$ cat src/rtl/fft_input_reorder.sv
// Ping-pong input buffer for a radix-2 FFT: streams samples in natural order and
// presents each complete frame in bit-reversed order as a parallel word array.
module fft_input_reorder #(
    parameter int SAMPLES = 4,
    parameter int WIDTH   = 32
) (
    input  logic             clk,
    input  logic             rst_n,
    input  logic             in_valid,
    output logic             in_ready,
    input  logic [WIDTH-1:0] in_data,
    input  logic             in_sof,
    output logic             frame_valid,
    input  logic             frame_ready,
    output logic [WIDTH-1:0] frame_data [SAMPLES-1:0],
    output logic             sof_err
);

    localparam int            AW      = $clog2(SAMPLES);
    localparam logic [AW-1:0] CNT_MAX = AW'(SAMPLES - 1);
    localparam logic [AW-1:0] CNT_ONE = AW'(1);

    function automatic logic [AW-1:0] bitrev(input logic [AW-1:0] a);
        logic [AW-1:0] r;
        r = {AW{1'b0}};
        for (int i = 0; i < AW; i++) begin
            r[i] = a[AW-1-i];
        end
        return r;
    endfunction

    logic [WIDTH-1:0] bank_q [1:0][SAMPLES-1:0];
    logic [WIDTH-1:0] bank_d [1:0][SAMPLES-1:0];
    logic [1:0]       full_q, full_d;
    logic [AW-1:0]    wr_cnt_q, wr_cnt_d;
    logic             wr_bank_q, wr_bank_d;
    logic             rd_bank_q, rd_bank_d;
    logic             sof_err_q, sof_err_d;
    logic             accept_s;
    logic             release_s;
    logic             restart_s;
    logic [AW-1:0]    wr_idx_s;

    // Next-state logic: frame release on the read side, sample capture on the write side.
    always_comb begin
        bank_d    = bank_q;
        full_d    = full_q;
        wr_cnt_d  = wr_cnt_q;
        wr_bank_d = wr_bank_q;
        rd_bank_d = rd_bank_q;
        sof_err_d = 1'b0;

        accept_s  = in_valid && !full_q[wr_bank_q];
        release_s = full_q[rd_bank_q] && frame_ready;
        // A start-of-frame in the middle of a frame restarts the current bank at slot 0.
        restart_s = accept_s && in_sof && (wr_cnt_q != {AW{1'b0}});
        wr_idx_s  = restart_s ? {AW{1'b0}} : bitrev(wr_cnt_q);

        if (release_s) begin
            full_d[rd_bank_q] = 1'b0;
            rd_bank_d         = !rd_bank_q;
        end else begin
            rd_bank_d = rd_bank_q;
        end

        // Write and release always target different banks, so both can land together.
        if (accept_s) begin
            bank_d[wr_bank_q][wr_idx_s] = in_data;
            if (restart_s) begin
                sof_err_d = 1'b1;
                wr_cnt_d  = CNT_ONE;
            end else if (wr_cnt_q == CNT_MAX) begin
                full_d[wr_bank_q] = 1'b1;
                wr_bank_d         = !wr_bank_q;
                wr_cnt_d          = {AW{1'b0}};
            end else begin
                wr_cnt_d = wr_cnt_q + CNT_ONE;
            end
        end else begin
            wr_cnt_d = wr_cnt_q;
        end
    end

    // State registers; reset discards any buffered or pending frame.
    always_ff @(posedge clk or negedge rst_n) begin
        if (!rst_n) begin
            for (int b = 0; b < 2; b++) begin
                for (int i = 0; i < SAMPLES; i++) begin
                    bank_q[b][i] <= {WIDTH{1'b0}};
                end
            end
            full_q    <= 2'b00;
            wr_cnt_q  <= {AW{1'b0}};
            wr_bank_q <= 1'b0;
            rd_bank_q <= 1'b0;
            sof_err_q <= 1'b0;
        end else begin
            bank_q    <= bank_d;
            full_q    <= full_d;
            wr_cnt_q  <= wr_cnt_d;
            wr_bank_q <= wr_bank_d;
            rd_bank_q <= rd_bank_d;
            sof_err_q <= sof_err_d;
        end
    end

    // Outputs select directly from registered state.
    always_comb begin
        in_ready    = !full_q[wr_bank_q];
        frame_valid = full_q[rd_bank_q];
        frame_data  = bank_q[rd_bank_q];
        sof_err     = sof_err_q;
    end

endmodule
$ cat config.mk
export PLATFORM = asap7
export DESIGN_NAME = fft_input_reorder
export DESIGN_NICKNAME = d
export VERILOG_FILES = /design/src/rtl/fft_input_reorder.sv
export SDC_FILE = /design/constraint.sdc
export NUM_CORES = 1
export LEC_CHECK = 0
export ABC_AREA = 1
export BUFFER_PORTS_ARGS = -buffer_cell BUFx2_ASAP7_75t_R
export CAP_MARGIN = 10
export CORE_MARGIN = 1
export CORE_UTILIZATION = 60
export CORNER = WC
export DETAILED_ROUTE_END_ITERATION = 10
export GPL_TIMING_DRIVEN = 0
export PLACE_DENSITY = 0.83
export SYNTH_ARGS = -nofsm -noshare
export SYNTH_HDL_FRONTEND = slang
export SYNTH_SLANG_ARGS = --single-unit
$ cat constraint.sdc
# times in ps, capacitances in fF
create_clock -name clk -period 1225 [get_ports clk]
set_clock_uncertainty 15 [all_clocks]
set_input_delay 245 -clock clk [delete_from_list [all_inputs] [get_ports clk]]
set_output_delay 245 -clock clk [all_outputs]
set_load 5 [all_outputs]
==> impl_metrics.json, run 1 <==
{
  "path_class": "flop to output port",
  "slew_viol_final": 0,
  "setup_viol": 0,
  "dp_slack_ps": 519.7,
  "ir_drop_mv": 1.714,
  "drv_cap": 0,
  "fin_crit_ps": 868.3,
  "required_ps": 965,
  "synth_cell_types": 22,
  "io_pins": 168,
  "antenna_left": 0,
  "drc": 0,
  "p_per_area_nw_per_um2": 5300,
  "yosys_warnings": 1,
  "std_cell_rows": 65,
  "avgRoutedWirePerCell_um": 2.270,
  "cts_setup_buffers": 0,
  "tritoncts": "built",
  "reg2reg_slack_ps": 740,
  "worstPathMaxFanout": 10,
  "netlist.area_leader.share_pct": 51.91,
  "max_slew_margin_pct": 64.06,
  "yosys.area.top_type": "DFFASRHQNx1",
  "wl_m3_um": 2151,
  "clockBufferDepth": 3,
  "grt_pass1_wl_um": 6693,
  "async_flop_share_pct": 100.0,
  "drt-m2-wl_um": 1329,
  "clkLatencyLatePin_ps": 153,
  "drt-total-wl_um": 4341,
  "fp.dieW_um": 19.89,
  "syn_inst": 1300,
  "fill_cells": 1624,
  "vias": 13480,
  "die_area_um2": 395.7,
  "cts.clk_slew.worst_paths_ps": 25,
  "syn_area_um2": 192.1,
  "status": "complete, no violations",
  "yosys-top-cells-count": "DFFASRHQNx1, AO21x1, NOR2x1, OAI21x1, INVx1",
  "dp.cells": 1862,
  "diodes": 0,
  "grt_pass1_vias": 12440,
  "leakage_uw": 2.084,
  "crit_arrival_ps": 608,
  "hpwl_um": 3248,
  "start_util_pct": 61.42,
  "postSynthAreaPerCell_um2": 0.1478,
  "cts_root_buffer": "BUFx4",
  "drive_gt1_share_pct": 19.92,
  "postCtsResizedCells": 0,
  "worst_slew_pin_slew_ps": 115.0,
  "fin_tns_setup_ps": 0,
  "finalCritPeriodShare_pct": 70.88,
  "gp_congestion": 0.5850,
  "rsz0062_at_grt": "false",
  "yosysSeqAreaShare_pct": 51.91,
  "viasPerCell": 7.049,
  "wl_m4_um": 705,
  "drt_iter0_drc": 318,
  "grt_max_degree": 73,
  "ys_ff_latch": 263,
  "holdWs_ps": 68.30,
  "grt_use_total_pct": 13.47,
  "core_um2": 312.7,
  "nNetsFinal": 1802,
  "fin_cells": 1912,
  "cts-buffers-inserted": 31,
  "grt_overflow": 0,
  "ys_top_cells_by_area": "DFFASRHQNx1, OAI21x1, AO21x1",
  "worst_slack_ps": 356.7,
  "endpoint_kind": "output port",
  "start_kind": "flop",
  "syn_to_final_growth_pct": 19.23,
  "synth_top_flop_cell": "DFFASRHQNx1",
  "hold_class": "flop to flop",
  "hold_viol_final": 0,
  "yosysMostFrequentCell": "DFFASRHQNx1",
  "holdBufCountCts": 0,
  "firstDrtPassIters": 4,
  "htree_levels": 1,
  "fmax_ghz": 1.152,
  "die_h_um": 19.89,
  "cts.sinks": 263,
  "io_buffers": 166
}
==> layer usage <==
metal | part of all wire (%) | track usage (%)
M7 | 0 | 0
M6 | 0.069 | 0
M5 | 3.5 | 2.802
M4 | 16 | 2.943
M3 | 50 | 27.72
M2 | 31 | 32.66
==> area by class of cell <==
type / count / area (um2) / area share [%]
Buffer: 91 / 8.573 / 3.744
Clock buffer: 49 / 7.655 / 3.342
Clock inverter: 1 / 0.07290 / 0.03183
Inverter: 138 / 6.065 / 2.649
Multi-Input combinational cell: 807 / 77.70 / 33.93
Sequential cell: 263 / 99.70 / 43.53
Tap cell: 130 / 3.791 / 1.655
Tie cell: 263 / 11.50 / 5.023
Timing Repair Buffer: 170 / 13.95 / 6.093
==> worst max-delay path, cell delays in order (launching register included) <==
cell	delay, ps
DFFASRHQNx1	86
BUFx2	53
INVx1	64
BUFx2	79
BUFx2	84
AOI21x1	36
BUFx2	50
==> worst paths after layout <==
kind / cells after the start / startpoint / end
hold reg to reg: 1 / bank_q[238] / bank_q[238]
setup reg to reg: 8 / wr_bank_q / bank_q[219]
setup / recovery: 6 / rd_bank_q / frame_data[22]
max in group asynchronous: 3 / rst_n / bank_q[134]
hold / removal: 1 / bank_q[238] / bank_q[238]
min in group asynchronous: 1 / rst_n / bank_q[24]
==> sequential cells by signal, indices dropped and copies added, names as in the netlist <==
register / flops
bank_q: 256
sof_err: 1
wr_cnt_q: 2
wr_bank_q: 1
full_q: 2
rd_bank_q: 1
==> per-stage QoR <==
step | total power (uW) | utilization (%) | area (um2)
after floorplan | 902.8 | - | 203.5
after global routing | 1253 | 73.23 | 229.0
after detailed placement | 1057 | 70.76 | 221.3
after global placement | 1048 | 70.16 | 219.4
after CTS | 1215 | 73.23 | 229.0
final | 1214 | 73.23 | 229.0
==> where the power goes <==
group | switching [uW] | internal, uW
registers | 62.3 | 336
logic | 401 | 253
clock network | 66.6 | 92.6
total | 530 | 681
==> cells in the final DEF, fill, tap and decap left out <==
cell,synthesis,routed
AND2x4,1,1
NAND2x2,1,1
AND4x1,2,2
BUFx2,50,223
NOR2x1,228,228
BUFx24,0,4
BUFx3,24,24
BUFx8,0,35
OA211x2,1,1
TIEHIx1,1,263
BUFx4f,2,2
AOI21x1,38,38
BUFx12f,4,4
AND2x2,34,34
DFFASRHQNx1,263,263
BUFx10,0,4
AO21x1,230,230
OA21x2,5,5
INVx3,0,1
NAND2x1,73,73
BUFx4,0,3
INVx2,2,2
BUFx5,2,2
INVx1,136,136
OAI21x1,192,192
NAND3x1,2,2
BUFx6f,9,9
==> cell families (layout without fill, tap and decap cells) <==
logic type | count (synthesis) | after routing | share of synthesized area (%)
buf+inv | 229 | 449 | 7.621
compound gates | 466 | 466 | 24.77
simple gates | 341 | 341 | 15.68
flops | 263 | 263 | 51.91
other cells | 1 | 263 | 0.02277
Note: power is estimated with default switching activity, not from simulation.
==> run 2, diff against run 1 <==
--- a/config.mk
+++ b/config.mk
@@ -9,11 +9,11 @@
 export BUFFER_PORTS_ARGS = -buffer_cell BUFx2_ASAP7_75t_R
 export CAP_MARGIN = 10
 export CORE_MARGIN = 1
-export CORE_UTILIZATION = 60
+export CORE_UTILIZATION = 59
 export CORNER = WC
 export DETAILED_ROUTE_END_ITERATION = 10
 export GPL_TIMING_DRIVEN = 0
-export PLACE_DENSITY = 0.83
+export PLACE_DENSITY = 0.82
 export SYNTH_ARGS = -nofsm -noshare
 export SYNTH_HDL_FRONTEND = slang
 export SYNTH_SLANG_ARGS = --single-unit
==> constraint.sdc (replaced) <==
# times in ps, capacitances in fF
create_clock -name clk -period 800 [get_ports clk]
set_clock_uncertainty 15 [all_clocks]
set_input_delay 160 -clock clk [delete_from_list [all_inputs] [get_ports clk]]
set_output_delay 160 -clock clk [all_outputs]
set_load 5 [all_outputs]
==> impl_metrics.json, run 2 (synthesis gave the netlist of run 1 again) <==
{
  "status": "complete, no violations",
  "clkLatencyLatePin_ps": 137,
  "grt_overflow": 0,
  "wl_m3_um": 2146,
  "worstPathMaxFanout": 10,
  "syn_to_final_growth_pct": 19.33,
  "drc": 0,
  "io_buffers": 166,
  "start_util_pct": 59.94,
  "tritoncts": "built",
  "holdWs_ps": 17.53,
  "nNetsFinal": 1805,
  "viasPerCell": 7.129,
  "final_cell_mix": "DFFASRHQNx1, TIEHIx1, BUFx2, AO21x1, NOR2x1",
  "die_h_um": 20.04,
  "vias": 13700,
  "grt_pass1_vias": 12410,
  "fp.dieW_um": 20.04,
  "start_kind": "flop",
  "cp_slowest_cell": "BUFx2",
  "cts.sinks": 263,
  "drt_iter0_drc": 448,
  "dp.cells": 1864,
  "place_area_um2": 221.2,
  "path_delay_family": "buffers and inverters",
  "ir_drop_mv": 2.847,
  "worst_slew_pin_slew_ps": 153.3,
  "path_buf_inv": 5,
  "hpwl_um": 3239,
  "power_uw": 1858,
  "setup_viol": 0,
  "drive_gt1_share_pct": 20.23,
  "grt_pass1_wl_um": 6745,
  "postCtsResizedCells": 0,
  "max_slew_margin_pct": 52.09,
  "path_common_cell": "BUFx2",
  "fmax_ghz": 1.300,
  "rsz0062_at_grt": "false",
  "leakage_uw": 2.080,
  "required_ps": 625,
  "slew_viol_final": 0,
  "std_cell_rows": 66,
  "grt_max_degree": 73,
  "reg.largest.list": "bank_q (256), full_q (2), wr_cnt_q (2)",
  "drt-m2-wl_um": 1374,
  "largest_register_ffs": 256,
  "clockBufferDepth": 3,
  "worstPathCellList": "BUFx2 > INVx1 > BUFx2 > BUFx2 > AOI21x1 > BUFx2",
  "cts_setup_buffers": 0,
  "htree_levels": 2,
  "final_cell_area_um2": 229.2,
  "avgRoutedWirePerCell_um": 2.268,
  "antenna_left": 0,
  "diodes": 0,
  "fin_cells": 1921,
  "fin_crit_ps": 769.0,
  "firstDrtPassIters": 4,
  "drt-total-wl_um": 4356,
  "crit_arrival_ps": 594,
  "grt_use_total_pct": 13.12,
  "core_um2": 320.4,
  "finalCritPeriodShare_pct": 96.12,
  "endpoint_kind": "output port",
  "wl_m4_um": 712,
  "die_area_um2": 401.7,
  "gp_congestion": 0.5898,
  "drv_cap": 0,
  "cts.clk_slew.worst_paths_ps": 23,
  "hold_class": "input pin to async pin",
  "path_class": "flop to output port",
  "cts_root_buffer": "BUFx4",
  "cts-buffers-inserted": 34,
  "p_per_area_nw_per_um2": 8108,
  "hold_viol_final": 0,
  "max_stage_delay_ps": 85,
  "io_pins": 168,
  "holdBufCountCts": 0,
  "top_register": "bank_q"
}
-- run 2: changes by cell type in the layout (fill, tap and decap cells not counted) --
cell     before  now
BUFx4         3    5
BUFx2       223  230
BUFx16f       0    1
BUFx24        4    3
BUFx10        4    0
BUFx8        35   37
-- run 2: layout make-up --
cell class | instances | area (um2)
buffer | 91 | 8.573
clock buffer | 56 | 7.902
clock inverter | 1 | 0.07290
fill | 1686 | 91.24
inverter | 138 | 6.065
multi-input combinational | 807 | 77.70
sequential | 263 | 99.70
tap | 132 | 3.849
tie | 263 | 11.50
timing repair buffer | 170 | 13.84
-- run 2: through the flow --
step,setup WS (ps),utilization (%),setup TNS (ps)
floorplan,276.0,-,0
global placement,-217.3,68.50,-50636
detailed placement,181.1,69.04,0
CTS,32.23,71.53,0
global route,8.108,71.53,0
finish,31.04,71.53,0
-- run 2: worst paths after layout --
path	endpoint	from	cells past startpoint	slack (ps)
max in group asynchronous	bank_q[68]	rst_n	3	571
worst min register to register	bank_q[254]	bank_q[254]	1	69
worst min-delay path	bank_q[152]	rst_n	1	18
min in group clk	bank_q[156]	in_data[28]	2	53
worst max-delay path	frame_data[25]	rd_bank_q	6	31
worst max register to register	bank_q[211]	wr_bank_q	8	316
-- run 2: where the power goes --
| part | internal (uW) | leakage, uW | switching, uW | total (uW) |
|---|---|---|---|---|
| Combinational | 387 | 1.32 | 614 | 1000 |
| Sequential | 515 | 0.617 | 94.7 | 610 |
| Clock | 141 | 0.142 | 104 | 246 |
-- run 2: layer usage --
metal | global-route usage (%) | vias to the layer above | part of all wire, %
M7 | 0 | - | 0
M2 | 31.49 | 7507 | 32
M6 | 0 | 0 | 0
M4 | 3.636 | 156 | 16
M5 | 2.569 | 2 | 2.8
M3 | 26.81 | 1195 | 49
M1 | - | 4835 | -
==> run 3, diff against run 2 <==
--- a/config.mk
+++ b/config.mk
@@ -11,9 +11,11 @@
 export CORE_MARGIN = 1
 export CORE_UTILIZATION = 59
 export CORNER = WC
+export CTS_CLUSTER_SIZE = 14
 export DETAILED_ROUTE_END_ITERATION = 10
 export GPL_TIMING_DRIVEN = 0
 export PLACE_DENSITY = 0.82
+export RECOVER_POWER = 100
 export SYNTH_ARGS = -nofsm -noshare
 export SYNTH_HDL_FRONTEND = slang
 export SYNTH_SLANG_ARGS = --single-unit
==> constraint.sdc (replaced) <==
# times in ps, capacitances in fF
create_clock -name clk -period 800 [get_ports clk]
set_clock_uncertainty 15 [all_clocks]
set_input_delay 160 -clock clk [delete_from_list [all_inputs] [get_ports clk]]
set_output_delay 160 -clock clk [all_outputs]
set_load 1 [all_outputs]
==> impl_metrics.json, run 3 (synthesis gave the netlist of run 1 again) <==
{
  "clkPwrFrac_pct": 14.7,
  "reg2reg_slack_ps": 246,
  "hold_viol_final": 0,
  "drt_iter0_drc": 444,
  "required_ps": 625,
  "drt-total-wl_um": 4360,
  "largest_register_ffs": 256,
  "cts_root_buffer": "BUFx4",
  "antenna_left": 0,
  "fp.dieW_um": 20.04,
  "fin_crit_ps": 754.1,
  "worst_slack_ps": 45.92,
  "hold_class": "input pin to flop",
  "clkLatencyLatePin_ps": 137,
  "cts.clk_slew.worst_paths_ps": 23,
  "finalCritPeriodShare_pct": 94.26,
  "r2r-start": "wr_bank_q",
  "violations": "slew limit",
  "crit_arrival_ps": 579,
  "max_slew_margin_pct": -62.27,
  "intPower_uw": 1031,
  "grt_overflow": 0,
  "worst_r2r_endpoint": "bank_q[115]",
  "drive_gt1_share_pct": 20.12,
  "grt_max_degree": 73,
  "rsz0062_at_grt": "false",
  "clockBufferDepth": 3,
  "die_area_um2": 401.7,
  "dp_slack_ps": 193.0,
  "syn_to_final_growth_pct": 17.90,
  "grt_pass1_wl_um": 6745,
  "p_per_area_nw_per_um2": 7360,
  "nNetsFinal": 1805,
  "gp_congestion": 0.5898,
  "slew_viol_final": 185,
  "io_buffers": 166,
  "setup_viol": 0,
  "diodes": 0,
  "worst_slew_pin_slew_ps": 519.3,
  "start_kind": "flop",
  "firstDrtPassIters": 4,
  "status": "finished with violations",
  "comb_power_share_pct": 48.6,
  "pwr-share-seq_pct": 36.6,
  "avgRoutedWirePerCell_um": 2.270,
  "holdBufCountCts": 0,
  "p_sw_uw": 633.3,
  "cts_setup_buffers": 0,
  "fmax_ghz": 1.326,
  "drv_cap": 0,
  "cts.sinks": 263,
  "die_h_um": 20.04,
  "endpoint_kind": "output port",
  "fin_cells": 1921,
  "cts-buffers-inserted": 34,
  "hold_path_depth": 2,
  "hpwl_um": 3239,
  "fin_tns_setup_ps": 0,
  "viasPerCell": 7.093,
  "postCtsResizedCells": 0,
  "worstHoldStart": "in_data[28]",
  "leakage_uw": 1.985,
  "p_sw_share_pct": 38.00,
  "start_util_pct": 59.94,
  "path_class": "flop to output port",
  "worst-r2r-cell-count": 9,
  "ir_drop_mv": 2.788,
  "final_cell_mix": "DFFASRHQNx1, TIEHIx1, BUFx2",
  "whs_endpoint": "bank_q[156]",
  "core_um2": 320.4,
  "dp.cells": 1864,
  "vias": 13630,
  "grt_use_total_pct": 13.12,
  "drc": 0,
  "std_cell_rows": 66,
  "tritoncts": "built",
  "worstPathMaxFanout": 10,
  "holdWs_ps": 53.29,
  "reg.largest.list": "bank_q (256), full_q (2), wr_cnt_q (2)",
  "grt_pass1_vias": 12410,
  "top_register": "bank_q",
  "htree_levels": 2,
  "io_pins": 168
}
## run 3: critical path, stage by stage (launching register included)
cell and delay, ps:
DFFASRHQNx1 84, BUFx2 53, INVx1 64, BUFx2 78, BUFx2 85, AOI21x1 32
BUFx2 38
## run 3: final cells by class
type	instances	area, um2
flip-flops and latches	263	99.70
inverters	138	6.036
fillers	1716	93.98
tie cells	263	11.50
clock inverters	1	0.07290
clock buffers	56	7.902
plain buffers	91	7.305
well taps	132	3.849
multi-input cells	807	77.70
repair buffers	170	12.39
## run 3: worst max-delay path by stage
stage | from | endpoint | slack (ps) | cells past startpoint
global placement | rst_n | bank_q[133] | -217 | 1
global route | rd_bank_q | frame_data[24] | 20 | 6
CTS | rd_bank_q | frame_data[22] | 44 | 6
finish | rd_bank_q | frame_data[25] | 46 | 6
floorplan | rd_bank_q | frame_data[10] | 301 | 5
detailed placement | rd_bank_q | frame_data[22] | 193 | 6
## run 3: per-stage QoR
step / utilization (%) / total power, uW / cell area (um2)
after floorplan: - / 1203 / 203.5
after global placement: 68.50 / 1422 / 219.5
after detailed placement: 69.04 / 1435 / 221.2
after CTS: 71.53 / 1679 / 229.2
after global routing: 70.67 / 1728 / 226.5
final: 70.67 / 1667 / 226.5
## run 3: power by group through the flow
stage               Clock [uW]  Combinational [uW]  Sequential [uW]
floorplan                    0                 597              605
global placement             0                 806              616
detailed placement           0                 819              616
CTS                        246                 822              610
global route               256                 853              619
finish                     246                 810              611
## run 3: per-layer routing
layer | wire (um) | part of all wire (%) | up-vias | global-route usage (%)
M1 | - | - | 4835 | -
M2 | 1380 | 32 | 7504 | 31.49
M3 | 2152 | 49 | 1137 | 26.81
M4 | 703 | 16 | 148 | 3.636
M5 | 123 | 2.8 | 2 | 2.569
M6 | 0 | 0 | 0 | 0
M7 | 0 | 0 | - | 0
